[src/rtl/wallace_mult_pipe_pkg.sv]
// rtl/wallace_mult_pipe_pkg.sv - shared types and tree-sizing helpers for the pipelined Wallace multiplier
// Contents: mult_mode_e operand mode, DEFAULT_WIDTH, rows_after()/csa_levels() row-count helpers.
package wtree_pkg;

  typedef enum logic {
    MODE_UNSIGNED = 1'b0,
    MODE_SIGNED   = 1'b1
  } mult_mode_e;

  localparam int DEFAULT_WIDTH = 16;

  // Rows left after 'levels' rounds of 3:2 compression starting from n rows.
  function automatic int rows_after(int n, int levels);
    int r;
    r = n;
    for (int i = 0; i < levels; i++) begin
      r = 2 * (r / 3) + (r % 3);
    end
    return r;
  endfunction

  // Number of Wallace rows (3:2 levels) needed to bring n partial products down to two.
  function automatic int csa_levels(int n);
    int r;
    int l;
    r = n;
    l = 0;
    while (r > 2) begin
      r = 2 * (r / 3) + (r % 3);
      l++;
    end
    return l;
  endfunction

endpackage

[src/rtl/wallace_mult_pipe_if.sv]
// rtl/wallace_mult_pipe_if.sv - operand/result handshake bundle for wallace_mult_pipe
// Signals: Clear (flush), In_valid/In_ready with MUR, MUD, Signed_mode, Acc_first;
//          Out_valid/Out_ready with Result. slave = multiplier side, master = sequencer/writeback side.
interface wallace_mult_pipe_if #(
  parameter int WIDTH = wtree_pkg::DEFAULT_WIDTH,
  parameter int RES_W = 2 * WIDTH
);
  logic             Clear;
  logic             In_valid;
  logic             In_ready;
  logic [WIDTH-1:0] MUR;
  logic [WIDTH-1:0] MUD;
  logic             Signed_mode;
  logic             Acc_first;
  logic             Out_valid;
  logic             Out_ready;
  logic [RES_W-1:0] Result;

  modport master (
    output Clear, In_valid, MUR, MUD, Signed_mode, Acc_first, Out_ready,
    input  In_ready, Out_valid, Result
  );

  modport slave (
    input  Clear, In_valid, MUR, MUD, Signed_mode, Acc_first, Out_ready,
    output In_ready, Out_valid, Result
  );
endinterface

[src/rtl/wallace_mult_pipe_csa_3to2.sv]
// rtl/wallace_mult_pipe_csa_3to2.sv - one W-bit 3:2 carry-save compressor row
// Ports: a, b, c (in, W) rows to compress; sum (out, W); carry (out, W) already weighted one bit up.
module csa_3to2 #(
  parameter int W = 32
) (
  input  logic [W-1:0] a,
  input  logic [W-1:0] b,
  input  logic [W-1:0] c,
  output logic [W-1:0] sum,
  output logic [W-1:0] carry
);
  assign sum = a ^ b ^ c;
  // The carry out of the top bit falls outside the 2*WIDTH product and is dropped (mod 2^W).
  assign carry = {(a[W-2:0] & b[W-2:0]) | (a[W-2:0] & c[W-2:0]) | (b[W-2:0] & c[W-2:0]), 1'b0};
endmodule

[src/rtl/wallace_mult_pipe.sv]
// rtl/wallace_mult_pipe.sv - pipelined, parametrised Wallace-tree multiplier with valid/ready handshake
// Ports: Clk (in) rising-edge clock; Reset_n (in) async active-low reset;
//        bus (wallace_mult_pipe_if.slave) Clear, In_valid/In_ready, MUR, MUD, Signed_mode, Acc_first,
//        Out_valid/Out_ready, Result.
// Option: define WTREE_ACCUM_EN to add a RES_W-bit accumulator in the final stage.
module wallace_mult_pipe
  import wtree_pkg::*;
#(
  parameter int WIDTH       = DEFAULT_WIDTH,
  parameter int PIPE_STAGES = 3,
  parameter int ACC_GUARD   = 8
) (
  input  logic               Clk,
  input  logic               Reset_n,
  wallace_mult_pipe_if.slave bus
);
  localparam int PW     = 2 * WIDTH;
  localparam int LEVELS = csa_levels(WIDTH);

  // The whole pipe moves in lockstep; bubbles stay where they are.
  logic adv;
  logic take;
  logic [PIPE_STAGES-1:0] vld_in;
  logic [PIPE_STAGES-1:0] vld_q;

  assign adv          = ~vld_q[PIPE_STAGES-1] | bus.Out_ready;
  assign bus.In_ready = Reset_n & adv & ~bus.Clear;
  assign take         = bus.In_valid & bus.In_ready;
  assign bus.Out_valid = vld_q[PIPE_STAGES-1];

  // Partial products. Signed mode is Baugh-Wooley: terms with exactly one sign bit are inverted and
  // the correction constants 2^WIDTH + 2^(2*WIDTH-1) ride in row 0's otherwise empty upper bits.
  mult_mode_e    mode;
  logic [PW-1:0] pp [WIDTH];

  assign mode = mult_mode_e'(bus.Signed_mode);

  always_comb begin
    for (int i = 0; i < WIDTH; i++) begin
      pp[i] = '0;
      for (int j = 0; j < WIDTH; j++) begin
        pp[i][i+j] = (bus.MUR[i] & bus.MUD[j]) ^
                     ((mode == MODE_SIGNED) && ((i == WIDTH - 1) != (j == WIDTH - 1)));
      end
    end
    if (mode == MODE_SIGNED) begin
      pp[0][WIDTH] = 1'b1;
      pp[0][PW-1]  = 1'b1;
    end
  end

  // Each stage applies its share of tree levels; every stage carries WIDTH row slots,
  // slots beyond the live row count are tied to zero.
  logic [PW-1:0] rows_d [PIPE_STAGES][WIDTH];
  logic [PW-1:0] rows_q [PIPE_STAGES][WIDTH];

  for (genvar k = 0; k < PIPE_STAGES; k++) begin : g_stage
    localparam int LO = (k * LEVELS) / PIPE_STAGES;
    localparam int NL = ((k + 1) * LEVELS) / PIPE_STAGES - LO;
    logic [PW-1:0] lv [NL+1][WIDTH];

    if (k == 0) begin : g_head
      assign lv[0]     = pp;
      assign vld_in[k] = take;
    end else begin : g_body
      assign lv[0]     = rows_q[k-1];
      assign vld_in[k] = vld_q[k-1];
    end

    for (genvar j = 0; j < NL; j++) begin : g_lvl
      localparam int N   = rows_after(WIDTH, LO + j);
      localparam int G   = N / 3;
      localparam int REM = N - 3 * G;
      for (genvar g = 0; g < G; g++) begin : g_csa
        csa_3to2 #(.W(PW)) u_csa (
          .a    (lv[j][3*g]),
          .b    (lv[j][3*g+1]),
          .c    (lv[j][3*g+2]),
          .sum  (lv[j+1][2*g]),
          .carry(lv[j+1][2*g+1])
        );
      end
      // Rows left over from grouping pass straight through behind the compressed pairs.
      for (genvar o = 2 * G; o < WIDTH; o++) begin : g_pass
        if (o < 2 * G + REM) begin : g_keep
          assign lv[j+1][o] = lv[j][o+G];
        end else begin : g_zero
          assign lv[j+1][o] = '0;
        end
      end
    end

    assign rows_d[k] = lv[NL];
  end

  always_ff @(posedge Clk or negedge Reset_n) begin
    if (!Reset_n) begin
      vld_q <= '0;
      for (int k = 0; k < PIPE_STAGES; k++) begin
        for (int r = 0; r < WIDTH; r++) begin
          rows_q[k][r] <= '0;
        end
      end
    end else if (bus.Clear) begin
      vld_q <= '0;
    end else if (adv) begin
      vld_q  <= vld_in;
      rows_q <= rows_d;
    end
  end

`ifdef WTREE_ACCUM_EN
  localparam int RES_W = PW + ACC_GUARD;

  // Mode and Acc_first follow their operands so the accumulate step sees the right transaction.
  logic [PIPE_STAGES-1:0] mode_in;
  logic [PIPE_STAGES-1:0] mode_q;
  logic [PIPE_STAGES-1:0] first_in;
  logic [PIPE_STAGES-1:0] first_q;
  logic [PW-1:0]          prod;
  logic [RES_W-1:0]       prod_ext;
  logic [RES_W-1:0]       acc_q;

  for (genvar k = 0; k < PIPE_STAGES; k++) begin : g_tag
    if (k == 0) begin : g_head
      assign mode_in[k]  = bus.Signed_mode;
      assign first_in[k] = bus.Acc_first;
    end else begin : g_body
      assign mode_in[k]  = mode_q[k-1];
      assign first_in[k] = first_q[k-1];
    end
  end

  // Final carry-propagate add happens before the accumulator register.
  assign prod     = rows_d[PIPE_STAGES-1][0] + rows_d[PIPE_STAGES-1][1];
  assign prod_ext = {{ACC_GUARD{prod[PW-1] & mode_in[PIPE_STAGES-1]}}, prod};

  always_ff @(posedge Clk or negedge Reset_n) begin
    if (!Reset_n) begin
      mode_q  <= '0;
      first_q <= '0;
      acc_q   <= '0;
    end else if (bus.Clear) begin
      acc_q <= '0;
    end else if (adv) begin
      mode_q  <= mode_in;
      first_q <= first_in;
      if (vld_in[PIPE_STAGES-1]) begin
        acc_q <= (first_in[PIPE_STAGES-1] ? '0 : acc_q) + prod_ext;
      end
    end
  end

  assign bus.Result = acc_q;
`else
  logic unused_acc_first;
  assign unused_acc_first = bus.Acc_first;

  // Final carry-propagate add sits after the last register; reset rows give Result = 0.
  assign bus.Result = rows_q[PIPE_STAGES-1][0] + rows_q[PIPE_STAGES-1][1];
`endif

endmodule

[src/flat_wrapper.sv]
// flat-port wrapper written by rule: the top's interface ports become plain ports
module wallace_mult_pipe_flat import wtree_pkg::*;
#(
  parameter int WIDTH       = DEFAULT_WIDTH,
  parameter int PIPE_STAGES = 3,
  parameter int ACC_GUARD   = 8
)
  (Clk, Reset_n, bus_Clear, bus_In_valid, bus_MUR, bus_MUD, bus_Signed_mode, bus_Acc_first, bus_Out_ready, bus_In_ready, bus_Out_valid, bus_Result);
  wallace_mult_pipe_if #(.WIDTH(WIDTH), .RES_W((2 * (16)))) bus_i ();
  input  logic Clk;
  input  logic Reset_n;
  input wire logic [$bits(bus_i.Clear)-1:0] bus_Clear;
  input wire logic [$bits(bus_i.In_valid)-1:0] bus_In_valid;
  input wire logic [$bits(bus_i.MUR)-1:0] bus_MUR;
  input wire logic [$bits(bus_i.MUD)-1:0] bus_MUD;
  input wire logic [$bits(bus_i.Signed_mode)-1:0] bus_Signed_mode;
  input wire logic [$bits(bus_i.Acc_first)-1:0] bus_Acc_first;
  input wire logic [$bits(bus_i.Out_ready)-1:0] bus_Out_ready;
  output wire logic [$bits(bus_i.In_ready)-1:0] bus_In_ready;
  output wire logic [$bits(bus_i.Out_valid)-1:0] bus_Out_valid;
  output wire logic [$bits(bus_i.Result)-1:0] bus_Result;
  assign bus_i.Clear = bus_Clear;
  assign bus_i.In_valid = bus_In_valid;
  assign bus_i.MUR = bus_MUR;
  assign bus_i.MUD = bus_MUD;
  assign bus_i.Signed_mode = bus_Signed_mode;
  assign bus_i.Acc_first = bus_Acc_first;
  assign bus_i.Out_ready = bus_Out_ready;
  assign bus_In_ready = bus_i.In_ready;
  assign bus_Out_valid = bus_i.Out_valid;
  assign bus_Result = bus_i.Result;
  wallace_mult_pipe #(.WIDTH(WIDTH), .PIPE_STAGES(PIPE_STAGES), .ACC_GUARD(ACC_GUARD)) u_core (.Clk(Clk), .Reset_n(Reset_n), .bus(bus_i));
endmodule
[config.mk]
export PLATFORM = asap7
export DESIGN_NAME = wallace_mult_pipe_flat
export DESIGN_NICKNAME = d
export VERILOG_FILES = /design/src/rtl/wallace_mult_pipe_pkg.sv /design/src/rtl/wallace_mult_pipe_if.sv /design/src/rtl/wallace_mult_pipe_csa_3to2.sv /design/src/rtl/wallace_mult_pipe.sv /design/src/flat_wrapper.sv
export SDC_FILE = /design/constraint.sdc
export NUM_CORES = 1
export LEC_CHECK = 0
export ABC_AREA = 1
export ABC_CLOCK_PERIOD_IN_PS = 850
export CAP_MARGIN = 40
export CORE_ASPECT_RATIO = 0.8
export CORE_MARGIN = 2
export CORE_UTILIZATION = 51
export CORNER = WC
export DETAILED_ROUTE_END_ITERATION = 10
export DONT_BUFFER_PORTS = 1
export MAX_ROUTING_LAYER = M5
export PLACE_DENSITY = 0.66
export SYNTH_ARGS = -nofsm -noshare
export SYNTH_HDL_FRONTEND = slang
export SYNTH_SLANG_ARGS = --single-unit
[constraint.sdc]
# times in ps, capacitances in fF
create_clock -name Clk -period 850 [get_ports Clk]
set_input_delay 170 -clock Clk [delete_from_list [all_inputs] [get_ports Clk]]
set_output_delay 170 -clock Clk [all_outputs]
set_load 0.5 [all_outputs]
==> results.md, run 1 <==
- CTS built an H-tree with a depth of 1.
- Detailed placement ended at an HPWL of 4360 um.
- In this run the count of I/O pins placed on the die edge is 73.
- The all-layer global routing usage is 11.7%.
- The critical path class is register to output pin.
- The power density over the cells is 4570 nW/um^2.
- The share of the synthesized area in the top cell type is 36.9%.
- The detail route stage leaves a number of antenna-violating nets equal to 0.
- Among the stages of the critical path, the cell type that occurs most often is NOR2x1_ASAP7_75t_R.
- The number of antenna diodes in the final layout is 0.
- The headroom to the max-slew limit is 7.31%.
- In the final layout, the share of cells above drive strength 1 is 16.2%.
- The critical path's slowest cell is DFFASRHQNx1_ASAP7_75t_R.
- The library cell used as clock root buffer is BUFx8_ASAP7_75t_R.
- The DRC marker count from the first detailed-route iteration is 553.
- The endpoint arrival time on the critical path is 621 ps.
- After detailed routing, the total wire length is 5930 um.
- Input and output buffers added on the ports amount to 0.
- Post-CTS timing repair inserted 0 buffers for setup.
- The clock latency at the later pin of the worst-skew pair is 126 ps.
- For the finished layout, the period the worst path requires is 791 ps.
- The count of instances resized after the clock tree is built is 0.
- The most common cell after layout, fill and taps aside is INVx1_ASAP7_75t_R.
- Across the routed clock network, the largest skew measured is 11.6 ps.
- The clock tree from TritonCTS is done.
- The reported leakage power is 2650 nW.
- The full die area is 800 sq um.
- After clock tree synthesis, the flow added hold-fix buffers numbering 0.
- The largest voltage drop on the vdd net is 2.59 mV.
- The region available for standard cell placement spans 577 sq um.
- The initial utilization of the core area, before any placement, comes to 52.0%.
- The setup total negative slack is 0 ps.
- Based on the critical path, the design can be clocked at up to 1.26 GHz.
- The weighted congestion reported at the end of routability-driven placement is 0.622.
- The distinct cell type count of the synthesized netlist is 35.
- The proportion of synthesized flip-flops having asynchronous set or reset is 100%.
- The synthesized area is 300 sq um.
- Summed over all instances, the cell type with the most area after synthesis is DFFASRHQNx1_ASAP7_75t_R.
- Clock-pin slew was measured on the worst setup and hold paths at 23 ps.
- Setup violations remaining at the end of the flow were counted as 0.
- The number of clock buffers added by TritonCTS is 19.
- The total overflow reported by the global router is 0.
- The area growth from synthesis to final layout is 6.03%.
- The library cells used most frequently in the layout, excluding fill and tap cells, are 338 x INVx1_ASAP7_75t_R, 292 x DFFASRHQNx1_ASAP7_75t_R, 292 x TIEHIx1_ASAP7_75t_R.
- Using the TritonRoute via totals, the vias-per-cell ratio works out to 7.09.
- The worst min-delay path category is input pin to async pin.
- The cell count of the worst reg-to-reg path is 6.
- The portion of the post-synthesis area used by sequential elements is 36.9%.
- The number of global-route vias before repair is 16800.
- In the final design database the tool counted 2601 nets.
- The post-route worst hold slack is 17.5 ps.
- The beginning of the worst register-to-register path is u_core.vld_q[2]$_DFFE_PN0P_.
- The maximum number of pins on one net before global-route repair is 204.
- The worst setup path is captured at an output pin.
- The number of hold violations in the final report was 0.
- In this run the critical register-to-register path is captured at u_core.g_stage[1].lv[1431]$_DFFE_PN0P_.
- The remaining routing DRC violations is 0.
- The average instance in the mapped netlist occupies 0.137 sq um.
- In this run the register-to-register setup slack is 259 ps.
- Setup repair after global routing left no endpoint under its margin.
- Dividing the detail-routed wire length by the instance count gives 2.30 um.
- The buffer depth of the longest clock path is 3.
- The floorplan step set the die height to 25.7 um.
- On the worst path, the slowest cell contributes a delay of 121 ps.
- For this run, the leading register cell type out of synthesis is DFFASRHQNx1_ASAP7_75t_R.
- The slew of the pin with the lowest slew margin is 297 ps.
- In this run the core area contains 79 standard-cell rows.
- The final number of max-transition violations came to 0.
- The worst endpoint required time is 680 ps.
- STA classifies the critical path startpoint as a register.
- After layout, the worst path uses 93.1% of the clock period.
- In the synthesized netlist, the number of instances is 2189.
- The run finished with clean final reports.
- The critical path goes through INVx1, FAx1, AOI21x1, INVx1, AOI21x1, INVx2, NOR2x1, NOR2x1, NOR2x1, OAI21x1, XOR2x2.
- For this run, the detailed router's first-pass iteration total came to 4.
- For this block, the via count after detailed routing is 18300.
- The floorplan die width is 31.1 um.
- For this run, the number of Yosys warnings is 1.
- By area the synthesized netlist is led by DFFASRHQNx1_ASAP7_75t_R 37%, FAx1_ASAP7_75t_R 13%, NOR2x1_ASAP7_75t_R 6.8%.
- CTS saw 292 sinks.
- The number of max-capacitance violations reported is 0.
- The maximum fanout count along the critical path is 4.
- The global-route wire length before repair is 9380 um.
- The post-synthesis register bit count is 292.
## synth_stat cells, types with 4 or more instances
cell                       n
INVx1_ASAP7_75t_R        338
OAI21x1_ASAP7_75t_R      124
AO21x1_ASAP7_75t_R       187
NAND2x1_ASAP7_75t_R      156
BUFx3_ASAP7_75t_R         14
OA21x2_ASAP7_75t_R        46
XNOR2x2_ASAP7_75t_R       20
DFFASRHQNx1_ASAP7_75t_R  292
NOR2x2_ASAP7_75t_R         7
FAx1_ASAP7_75t_R         187
BUFx2_ASAP7_75t_R        123
XOR2x1_ASAP7_75t_R         4
NOR2x1_ASAP7_75t_R       233
INVx2_ASAP7_75t_R          7
AND2x2_ASAP7_75t_R       138
OR3x1_ASAP7_75t_R         89
NAND3x1_ASAP7_75t_R        4
XOR2x2_ASAP7_75t_R        92
AOI22x1_ASAP7_75t_R        5
AND3x1_ASAP7_75t_R        13
AOI21x1_ASAP7_75t_R       38
MAJx2_ASAP7_75t_R         12
OAI22x1_ASAP7_75t_R       20
NAND2x2_ASAP7_75t_R       14
AO22x1_ASAP7_75t_R        12
## routing by layer
layer  wire length, um  track usage (%)  vias up  part of all wire (%)
M3                2810             17.1     1073                    47
M7                   0                -        -                     0
M1                   -                -     6390                     -
M2                2300             23.2    10800                    39
M6                   0                -        0                     0
M4                 678             2.39       98                    11
M5                 136             1.28        0                   2.3
## where the power goes
part           switching [W]  internal, W  leakage, nW
combinational       0.000404     0.000335         1840
sequential         0.0000812     0.000382          654
clock               0.000112     0.000138          156
total               0.000598     0.000855         2650
## kinds of logic after synthesis
| group | count (synthesis) | synth area share (%) |
|---|---|---|
| adder cells (fa/ha/maj) | 199 | 13.2 |
| XOR/XNOR | 117 | 6.28 |
| buffers and inverters | 485 | 8.60 |
| AND/OR/NAND/NOR | 659 | 19.8 |
| AO/OA/AOI/OAI | 436 | 15.2 |
| flip-flops | 292 | 36.9 |
| other | 1 | 0.0146 |
## stage by stage
stage               util, %  instance area, sq um  instances  power [W]  setup slack (ps)
floorplan                 -                   313       2480    0.00113               235
global route           55.1                   318       2583    0.00152              31.9
detailed placement     53.7                   310       2550    0.00122               195
finish                 55.1                   318       2583    0.00146              58.9
CTS                    55.0                   317       2581    0.00147              55.2
global placement       53.7                   310       2550    0.00121               203
## flip-flops by register name, indices dropped and copies added, names as in the netlist
name and cells:
u_core.vld_q 3, u_core.rows_q 57, u_core.g_stage.lv 232
## worst max path at each step
stage                                              start              to  slack [ps]  depth (start not counted)
after floorplan           u_core.rows_q[488]$_DFFE_PN0P_  bus_Result[23]         235                         10
after global placement    u_core.rows_q[488]$_DFFE_PN0P_  bus_Result[31]         203                         11
after detailed placement  u_core.rows_q[488]$_DFFE_PN0P_  bus_Result[31]         195                         11
after CTS                 u_core.rows_q[488]$_DFFE_PN0P_  bus_Result[31]          55                         11
after global routing      u_core.rows_q[488]$_DFFE_PN0P_  bus_Result[31]          32                         11
final                     u_core.rows_q[488]$_DFFE_PN0P_  bus_Result[31]          59                         11
## worst max-delay path: cells and delay by family (launching register included)
family | cells | cell delay (ps)
AOI/OAI and AO/OA | 3 | 82
adders and majority gates | 1 | 62
DFF | 1 | 121
xor gates and xnor gates | 1 | 51
buffers and inverters | 3 | 102
and+or+nand+nor | 3 | 76
## layout make-up
cell class                      instances  area (sq um)
Clock buffer                           29          7.19
Sequential cell                       292           111
Clock inverter                          2         0.408
Fill cell                            3081           259
Inverter                              345          15.3
Tie cell                              292          12.8
Multi-Input combinational cell       1411           164
Tap cell                              198          5.77
Timing Repair Buffer                   14          2.54
Note: power is estimated with default switching activity, not from simulation.
==> run 2: changes to the inputs <==
--- a/config.mk
+++ b/config.mk
@@ -9,7 +9,6 @@
 export ABC_CLOCK_PERIOD_IN_PS = 850
 export CAP_MARGIN = 40
 export CORE_ASPECT_RATIO = 0.8
-export CORE_MARGIN = 2
 export CORE_UTILIZATION = 51
 export CORNER = WC
 export DETAILED_ROUTE_END_ITERATION = 10
==> run 2 against run 1 <==
- register-to-register slack better by 4 ps
- clock-buffer cell count down 2
- setup slack improved by 12 ps
- critical path depth did not move
- via count up 0.46%
- highest routed layer unchanged
- critical endpoint unchanged
- sequential power hardly changed
- hold slack worse by 1.1 ps
- design area fell by 0.25%
- largest power group unchanged
==> results.md, run 2 (synthesis gave the netlist of run 1 again) <==
- Status: finished, final reports clean (unchanged).
- The critical path's slowest cell is DFFASRHQNx1_ASAP7_75t_R (unchanged).
- The slew of the pin with the lowest slew margin is 269 ps (was 297 ps).
- The count of input and output buffers is 0 (unchanged).
- The kind of end point of the critical path is an output pin (unchanged).
- The final number of max-transition violations came to 0 (unchanged).
- The critical path class was register to output pin (unchanged).
- The I/O pin count is 73 (unchanged).
- The placed cell count was 2554 (was 2550).
- The DRC marker count from the first detailed-route iteration is 500 (was 553).
- The worst min-delay path category is input pin to async pin (unchanged).
- The library cell used as clock root buffer was BUFx8_ASAP7_75t_R (unchanged).
- The total internal power is 0.000844 W (was 0.000855 W).
- The all-layer global routing usage is 13.4% (was 11.7%).
- The number of global-route vias before repair is 16800 (about the same).
- The shortest period the worst path allows is 779 ps (was 791 ps).
- The worst endpoint required time was 680 ps (about the same).
- The maximum fanout count along the critical path is 4 (unchanged).
- The number of standard cells in the layout, taps in and fillers out is 2586 (was 2583).
- The power density over the cells is 4540 nW/um^2 (was 4570 nW/um^2).
- The diode insertion count for antenna repair is 0 (unchanged).
- The setup total negative slack is 0 ps (unchanged).
- The headroom to the max-slew limit is 15.9% (was 7.31%).
- The average vias per placed instance came to 7.11 (was 7.09).
- The count of nets left with antenna violations after detail routing is 0 (unchanged).
- The number of hold violations in the final report is 0 (unchanged).
- The count of buffering cells on the critical path with inverters included came to 3 (unchanged).
- The clock tree from TritonCTS is done (unchanged).
- The largest voltage drop on the vdd net came to 3.00 mV (was 2.59 mV).
- The weighted congestion reported at the end of routability-driven placement is 0.619 (was 0.622).
- The count of H-tree levels built during CTS came to 1 (unchanged).
- The number of nets in the finished design is 2601 (unchanged).
- The sequential cell fraction of total power is 32.1% (was 31.9%).
- The worst setup margin is 70.6 ps (was 58.9 ps).
- The count of instances resized after the clock tree is built is 0 (unchanged).
- The launching element type of the critical path is a register (unchanged).
- The number of max-capacitance violations reported is 0 (unchanged).
- The remaining routing DRC violations is 0 (unchanged).
- The sum of internal, switching and leakage power is 0.00144 W (was 0.00146 W).
- The share of post-route cells with drive strength above 1 came to 16.2% (unchanged).
- The number of buffers inserted during clock tree synthesis is 19 (unchanged).
- The flip-flop count of the largest register after layout was 232 (unchanged).
- The total detailed-routing wirelength is 5790 um (was 5930 um).
- The reported leakage power is 2630 nW (was 2650 nW).
- The floorplan die width is 29.1 um (was 31.1 um).
- The routed length on M2 is 2290 um (was 2300 um).
- The total M3 wirelength after detailed routing is 2710 um (was 2810 um).
- The gate family responsible for the most delay along the worst path is flip-flops (unchanged).
- The initial core utilization is 51.3% (was 52.0%).
- The number of hold-repair buffers added at the cts stage is 0 (unchanged).
- The switching share of total power was 41.2% (was 41.1%).
- The number of sinks on the clock net came to 292 (unchanged).
- The wire length per cell is 2.24 um (was 2.30 um).
- The worst stage delay on the critical path came to 118 ps (was 121 ps).
- The cell seen most often among critical-path stages is NOR2x1_ASAP7_75t_R (unchanged).
- The total overflow reported by the global router is 0 (unchanged).
- The buffer depth of the longest clock path is 3 (unchanged).
- The area of all placed cells without fillers is 317 sq um (was 318 sq um).
- Most frequent cells in the layout: 338 x INVx1_ASAP7_75t_R, 292 x DFFASRHQNx1_ASAP7_75t_R, 292 x TIEHIx1_ASAP7_75t_R (unchanged).
- The total vias in the final route is 18400 (was 18300).
- The number of detailed-routing iterations run before antenna repair is 4 (unchanged).
- The maximum number of pins on one net before global-route repair is 231 (was 204).
- The final setup violation count was 0 (unchanged).
- Setup repair after global routing missed its margin: false (unchanged).
- The post-CTS setup buffer count was 0 (unchanged).
- The clock input transition at the sequential cells of the worst setup and hold paths is 24 ps (was 23 ps).
- The clock skew was 12.4 ps (was 11.6 ps).
- The full die area is 690 sq um (was 800 sq um).
- The total length of routed M4 wires is 680 um (was 678 um).
- The M4 track utilization from global routing is 2.51% (was 2.39%).
- The vertical die dimension was 23.7 um (was 25.7 um).
- The area growth from synthesis to final layout is 5.76% (was 6.03%).
- The ratio of final minimum period to clock period is 91.7% (was 93.1%).
- The part of the power in combinational logic is 51.2% (was 50.9%).
- The placed wire-length estimate is 4270 um (was 4360 um).
- The total core area was 584 sq um (was 577 sq um).
- The M2 demand-to-capacity share in global routing is 27.3% (was 23.2%).
- The global routing M3 resource utilization is 19.5% (was 17.1%).
- Ordered cell list for the critical path: INVx1, FAx1, AOI21x1, INVx1, AOI21x1, INVx2, NOR2x1, NOR2x1, NOR2x1, OAI21x1, XOR2x2 (unchanged).
- The peak-usage layer in the global routing report is M2 (unchanged).
- The clock latency at the later pin of the worst-skew pair is 127 ps (was 126 ps).
- The most common cell after layout, fill and taps aside is INVx1_ASAP7_75t_R (unchanged).
- The endpoint arrival time on the critical path came to 609 ps (was 621 ps).
- The total net switching power is 0.000595 W (was 0.000598 W).
- The worst setup slack after placement is 198 ps (was 195 ps).
- The number of placement rows is 80 (was 79).
- The maximum frequency from static timing analysis came to 1.28 GHz (was 1.26 GHz).
- The global-route wire length before repair is 9230 um (was 9380 um).
- The clock power share was 16.6% (was 17.2%).
- The post-place instance area is 310 sq um (about the same).
## run 2: cell types whose count changed in the layout (fill, tap and decap cells not counted)
cell and delta:
BUFx10_ASAP7_75t_R -3, BUFx2_ASAP7_75t_R +1, BUFx24_ASAP7_75t_R -1, BUFx3_ASAP7_75t_R +3, BUFx5_ASAP7_75t_R +1, BUFx6f_ASAP7_75t_R -3, INVx3_ASAP7_75t_R +2
## run 2: power groups by stage
stage                     clock network, W  logic, W  registers, W
final                             0.000240  0.000739      0.000463
after global placement                   0  0.000736      0.000468
after floorplan                          0  0.000674      0.000457
after CTS                         0.000243  0.000744      0.000464
after detailed placement                 0  0.000743      0.000470
after global routing              0.000253  0.000784      0.000470
## run 2: routing by layer
metal,vias to the layer above,part of all wire (%)
M1,6392,-
M7,-,0
M4,101,12
M2,10800,40
M6,0,0
M5,0,1.9
M3,1108,47
## run 2: path summary, 6_finish.rpt
kind | start | endpoint | slack (ps) | cells after the start
setup / recovery | u_core.rows_q[488]$_DFFE_PN0P_ | bus_Result[31] | 71 | 11
max in group asynchronous | Reset_n | u_core.g_stage[1].lv[1511]$_DFFE_PN0P_ | 580 | 2
min in group Clk | bus_In_valid | u_core.vld_q[0]$_DFFE_PN0P_ | 52 | 1
hold reg to reg | u_core.g_stage[1].lv[1462]$_DFFE_PN0P_ | u_core.g_stage[1].lv[1462]$_DFFE_PN0P_ | 84 | 1
setup reg to reg | u_core.vld_q[2]$_DFFE_PN0P_ | u_core.g_stage[2].lv[1458]$_DFFE_PN0P_ | 263 | 6
hold / removal | Reset_n | u_core.g_stage[2].lv[1465]$_DFFE_PN0P_ | 16 | 0
## run 2: cell type report
cell class,count,area (sq um)
tie,292,12.8
clock inverter,4,0.554
multi-input combinational,1411,164
clock buffer,27,6.65
fill,3050,267
timing repair buffer,14,2.04
inverter,345,15.3
sequential,292,111
tap,201,5.86
## run 2: worst reg2reg max path, stage delays in order (launching register included)
cell and delay (ps):
DFFASRHQNx1_ASAP7_75t_R 99, NOR2x2_ASAP7_75t_R 32, NOR2x2_ASAP7_75t_R 101, INVx6_ASAP7_75t_R 120, BUFx3_ASAP7_75t_R 136, NOR2x1_ASAP7_75t_R 34
AO21x1_ASAP7_75t_R 28
## run 2: metrics by stage
step	hold WS [ps]	util, %
detailed placement	83.5	53.0
global placement	82.4	53.0
finish	16.4	54.3
floorplan	78.6	-
global route	7.41	54.3
CTS	12.1	54.2
==> run 3: changes to the inputs <==
--- a/config.mk
+++ b/config.mk
@@ -9,12 +9,12 @@
 export ABC_CLOCK_PERIOD_IN_PS = 850
 export CAP_MARGIN = 40
 export CORE_ASPECT_RATIO = 0.8
-export CORE_UTILIZATION = 51
+export CORE_UTILIZATION = 50
 export CORNER = WC
 export DETAILED_ROUTE_END_ITERATION = 10
 export DONT_BUFFER_PORTS = 1
 export MAX_ROUTING_LAYER = M5
-export PLACE_DENSITY = 0.66
+export PLACE_DENSITY = 0.65
 export SYNTH_ARGS = -nofsm -noshare
 export SYNTH_HDL_FRONTEND = slang
 export SYNTH_SLANG_ARGS = --single-unit
==> run 3 against run 2 <==
- global-route usage is essentially flat
- clock-buffer cell count rose by 1
- register-to-register slack improved by 8 ps
- first-iteration DRC count rose by 1.8%
- power up 0.82%
- combinational power about the same
- final cell count hardly changed
- design area about the same
- setup slack worse by 6.3 ps
- sequential cell count unchanged
- critical path depth unchanged
==> results.md, run 3 (synthesis gave the netlist of run 1 again) <==
- The worst endpoint required time is 680 ps (about the same).
- The worst stage delay on the critical path was 120 ps (was 118 ps).
- The average vias per placed instance is 7.10 (was 7.11).
- The count of instances resized after the clock tree is built is 0 (unchanged).
- The number of hold-repair buffers added at the cts stage is 0 (unchanged).
- The wire length per cell is 2.25 um (was 2.24 um).
- The number of buffers inserted during clock tree synthesis is 18 (was 19).
- The number of detailed-routing iterations run before antenna repair is 4 (unchanged).
- The fill cell instance count of the final layout is 3050 (unchanged).
- The buffer depth of the longest clock path came to 3 (unchanged).
- The diode insertion count for antenna repair was 0 (unchanged).
- The worst setup margin was 64.3 ps (was 70.6 ps).
- The worst setup slack after placement was 197 ps (was 198 ps).
- The number of sinks on the clock net is 292 (unchanged).
- The remaining routing DRC violations is 0 (unchanged).
- The total detailed-routing wirelength is 5820 um (was 5790 um).
- The post-CTS setup buffer count is 0 (unchanged).
- The largest voltage drop on the vdd net was 2.87 mV (was 3.00 mV).
- The flip-flop count of the largest register after layout is 232 (unchanged).
- The reported leakage power is 2640 nW (was 2630 nW).
- The shortest period the worst path allows is 786 ps (was 779 ps).
- The all-layer global routing usage is 13.3% (was 13.4%).
- The number of placement rows is 80 (unchanged).
- The worst min-delay path category is input pin to async pin (unchanged).
- The area growth from synthesis to final layout is 5.86% (was 5.76%).
- The full die area is 703 sq um (was 690 sq um).
- The initial core utilization came to 50.8% (was 51.3%).
- The headroom to the max-slew limit is 11.8% (was 15.9%).
- The total core area came to 590 sq um (was 584 sq um).
- The total vias in the final route was 18400 (about the same).
- The global-route wire length before repair is 9190 um (was 9230 um).
- The number of nets in the finished design is 2600 (was 2601).
- The maximum number of pins on one net before global-route repair is 295 (was 231).
- The number of global-route vias before repair is 16400 (was 16800).
- The post-place instance area is 309 sq um (was 310 sq um).
- Status: finished, final reports clean (unchanged).
- The count of nets left with antenna violations after detail routing is 0 (unchanged).
- The clock skew was 12.5 ps (was 12.4 ps).
- The vertical die dimension is 23.9 um (was 23.7 um).
- The setup total negative slack was 0 ps (unchanged).
- The critical path class was register to output pin (unchanged).
- The launching element type of the critical path is a register (unchanged).
- Most frequent cells in the layout: 338 x INVx1_ASAP7_75t_R, 292 x DFFASRHQNx1_ASAP7_75t_R, 292 x TIEHIx1_ASAP7_75t_R (unchanged).
- The clock latency at the later pin of the worst-skew pair is 126 ps (was 127 ps).
- The maximum frequency from static timing analysis is 1.27 GHz (was 1.28 GHz).
- The library cell used as clock root buffer is BUFx8_ASAP7_75t_R (unchanged).
- The maximum fanout count along the critical path is 4 (unchanged).
- The most common cell after layout, fill and taps aside was INVx1_ASAP7_75t_R (unchanged).
- The cell seen most often among critical-path stages is NOR2x1_ASAP7_75t_R (unchanged).
- The endpoint arrival time on the critical path is 616 ps (was 609 ps).
- The final number of max-transition violations is 0 (unchanged).
- The placed cell count is 2553 (was 2554).
- The I/O pin count is 73 (unchanged).
- The clock tree from TritonCTS is done (unchanged).
- The share of post-route cells with drive strength above 1 was 16.3% (was 16.2%).
- The total overflow reported by the global router was 0 (unchanged).
- The number of hold violations in the final report is 0 (unchanged).
- The floorplan die width is 29.4 um (was 29.1 um).
- The area of all placed cells without fillers came to 318 sq um (was 317 sq um).
- The kind of end point of the critical path is an output pin (unchanged).
- Setup repair after global routing missed its margin: false (unchanged).
- The ratio of final minimum period to clock period is 92.4% (was 91.7%).
- Ordered cell list for the critical path: INVx1, FAx1, AOI21x1, INVx1, AOI21x1, INVx2, NOR2x1, NOR2x1, NOR2x1, OAI21x1, XOR2x2 (unchanged).
- The number of standard cells in the layout, taps in and fillers out is 2587 (was 2586).
- The clock input transition at the sequential cells of the worst setup and hold paths is 24 ps (about the same).
- The slew of the pin with the lowest slew margin came to 282 ps (was 269 ps).
- The count of input and output buffers came to 0 (unchanged).
- The weighted congestion reported at the end of routability-driven placement came to 0.617 (was 0.619).
- The number of max-capacitance violations reported is 0 (unchanged).
- The power density over the cells is 4580 nW/um^2 (was 4540 nW/um^2).
- The count of H-tree levels built during CTS was 1 (unchanged).
- The final setup violation count is 0 (unchanged).
- The placed wire-length estimate is 4230 um (was 4270 um).
- The critical path's slowest cell is DFFASRHQNx1_ASAP7_75t_R (unchanged).
- The DRC marker count from the first detailed-route iteration is 509 (was 500).
==> run 3: cell types whose count changed in the layout (fill, tap and decap cells not counted), sizes merged <==
cell	change
CKINVDC	-1
INV	+1
BUF	+1
==> run 3: worst paths after layout <==
kind / slack (ps) / end / start / cells after the start
max in group asynchronous: 663 / u_core.rows_q[479]$_DFFE_PN0P_ / Reset_n / 1
worst max-delay path: 64 / bus_Result[31] / u_core.rows_q[488]$_DFFE_PN0P_ / 11
worst max register to register: 271 / u_core.g_stage[2].lv[1527]$_DFFE_PN0P_ / u_core.vld_q[2]$_DFFE_PN0P_ / 5
worst min-delay path: 10 / u_core.g_stage[1].lv[1448]$_DFFE_PN0P_ / Reset_n / 0
worst min register to register: 84 / u_core.g_stage[1].lv[878]$_DFFE_PN0P_ / u_core.g_stage[1].lv[878]$_DFFE_PN0P_ / 1
min in group Clk: 51 / u_core.vld_q[0]$_DFFE_PN0P_ / bus_In_valid / 1
==> run 3: layout make-up <==
cell class,count,area [sq um],share of cell area (%)
Inverter,345,15.3,4.80
Clock buffer,28,7.14,2.25
Timing Repair Buffer,14,2.07,0.652
Multi-Input combinational cell,1411,164,51.5
Tap cell,201,5.86,1.85
Sequential cell,292,111,34.8
Clock inverter,4,0.321,0.101
Tie cell,292,12.8,4.02
==> run 3: power breakdown <==
group	switching (W)	internal [W]	leakage [nW]
clock network	0.000112	0.000138	157
logic	0.000404	0.000334	1830
registers	0.0000807	0.000382	654
total	0.000596	0.000854	2640
==> run 3: metal layers <==
metal | share of wire [%] | wire length [um] | global-route usage, %
M3 | 46 | 2660 | 18.8
M4 | 11 | 668 | 2.59
M5 | 2.0 | 116 | 1.31
M2 | 41 | 2380 | 27.8
M7 | 0 | 0 | -
M6 | 0 | 0 | -
==> run 3: stage by stage <==
step | hold slack, ps | utilization [%] | power [W]
after floorplan | 78.6 | - | 0.00113
after global placement | 81.8 | 52.4 | 0.00120
after detailed placement | 83.3 | 52.4 | 0.00121
after CTS | 17.2 | 53.7 | 0.00146
after global routing | 3.22 | 53.8 | 0.00152
final | 10.2 | 53.8 | 0.00145
==> run 3: worst max-delay path: cells and delay by family, from the launching register on <==
family,cells,cell delay (ps)
adders and majority gates,1,58
DFF,1,120
xor gates and xnor gates,1,49
AOI/OAI and AO/OA,3,82
buffers and inverters,3,99
and+or+nand+nor,3,80
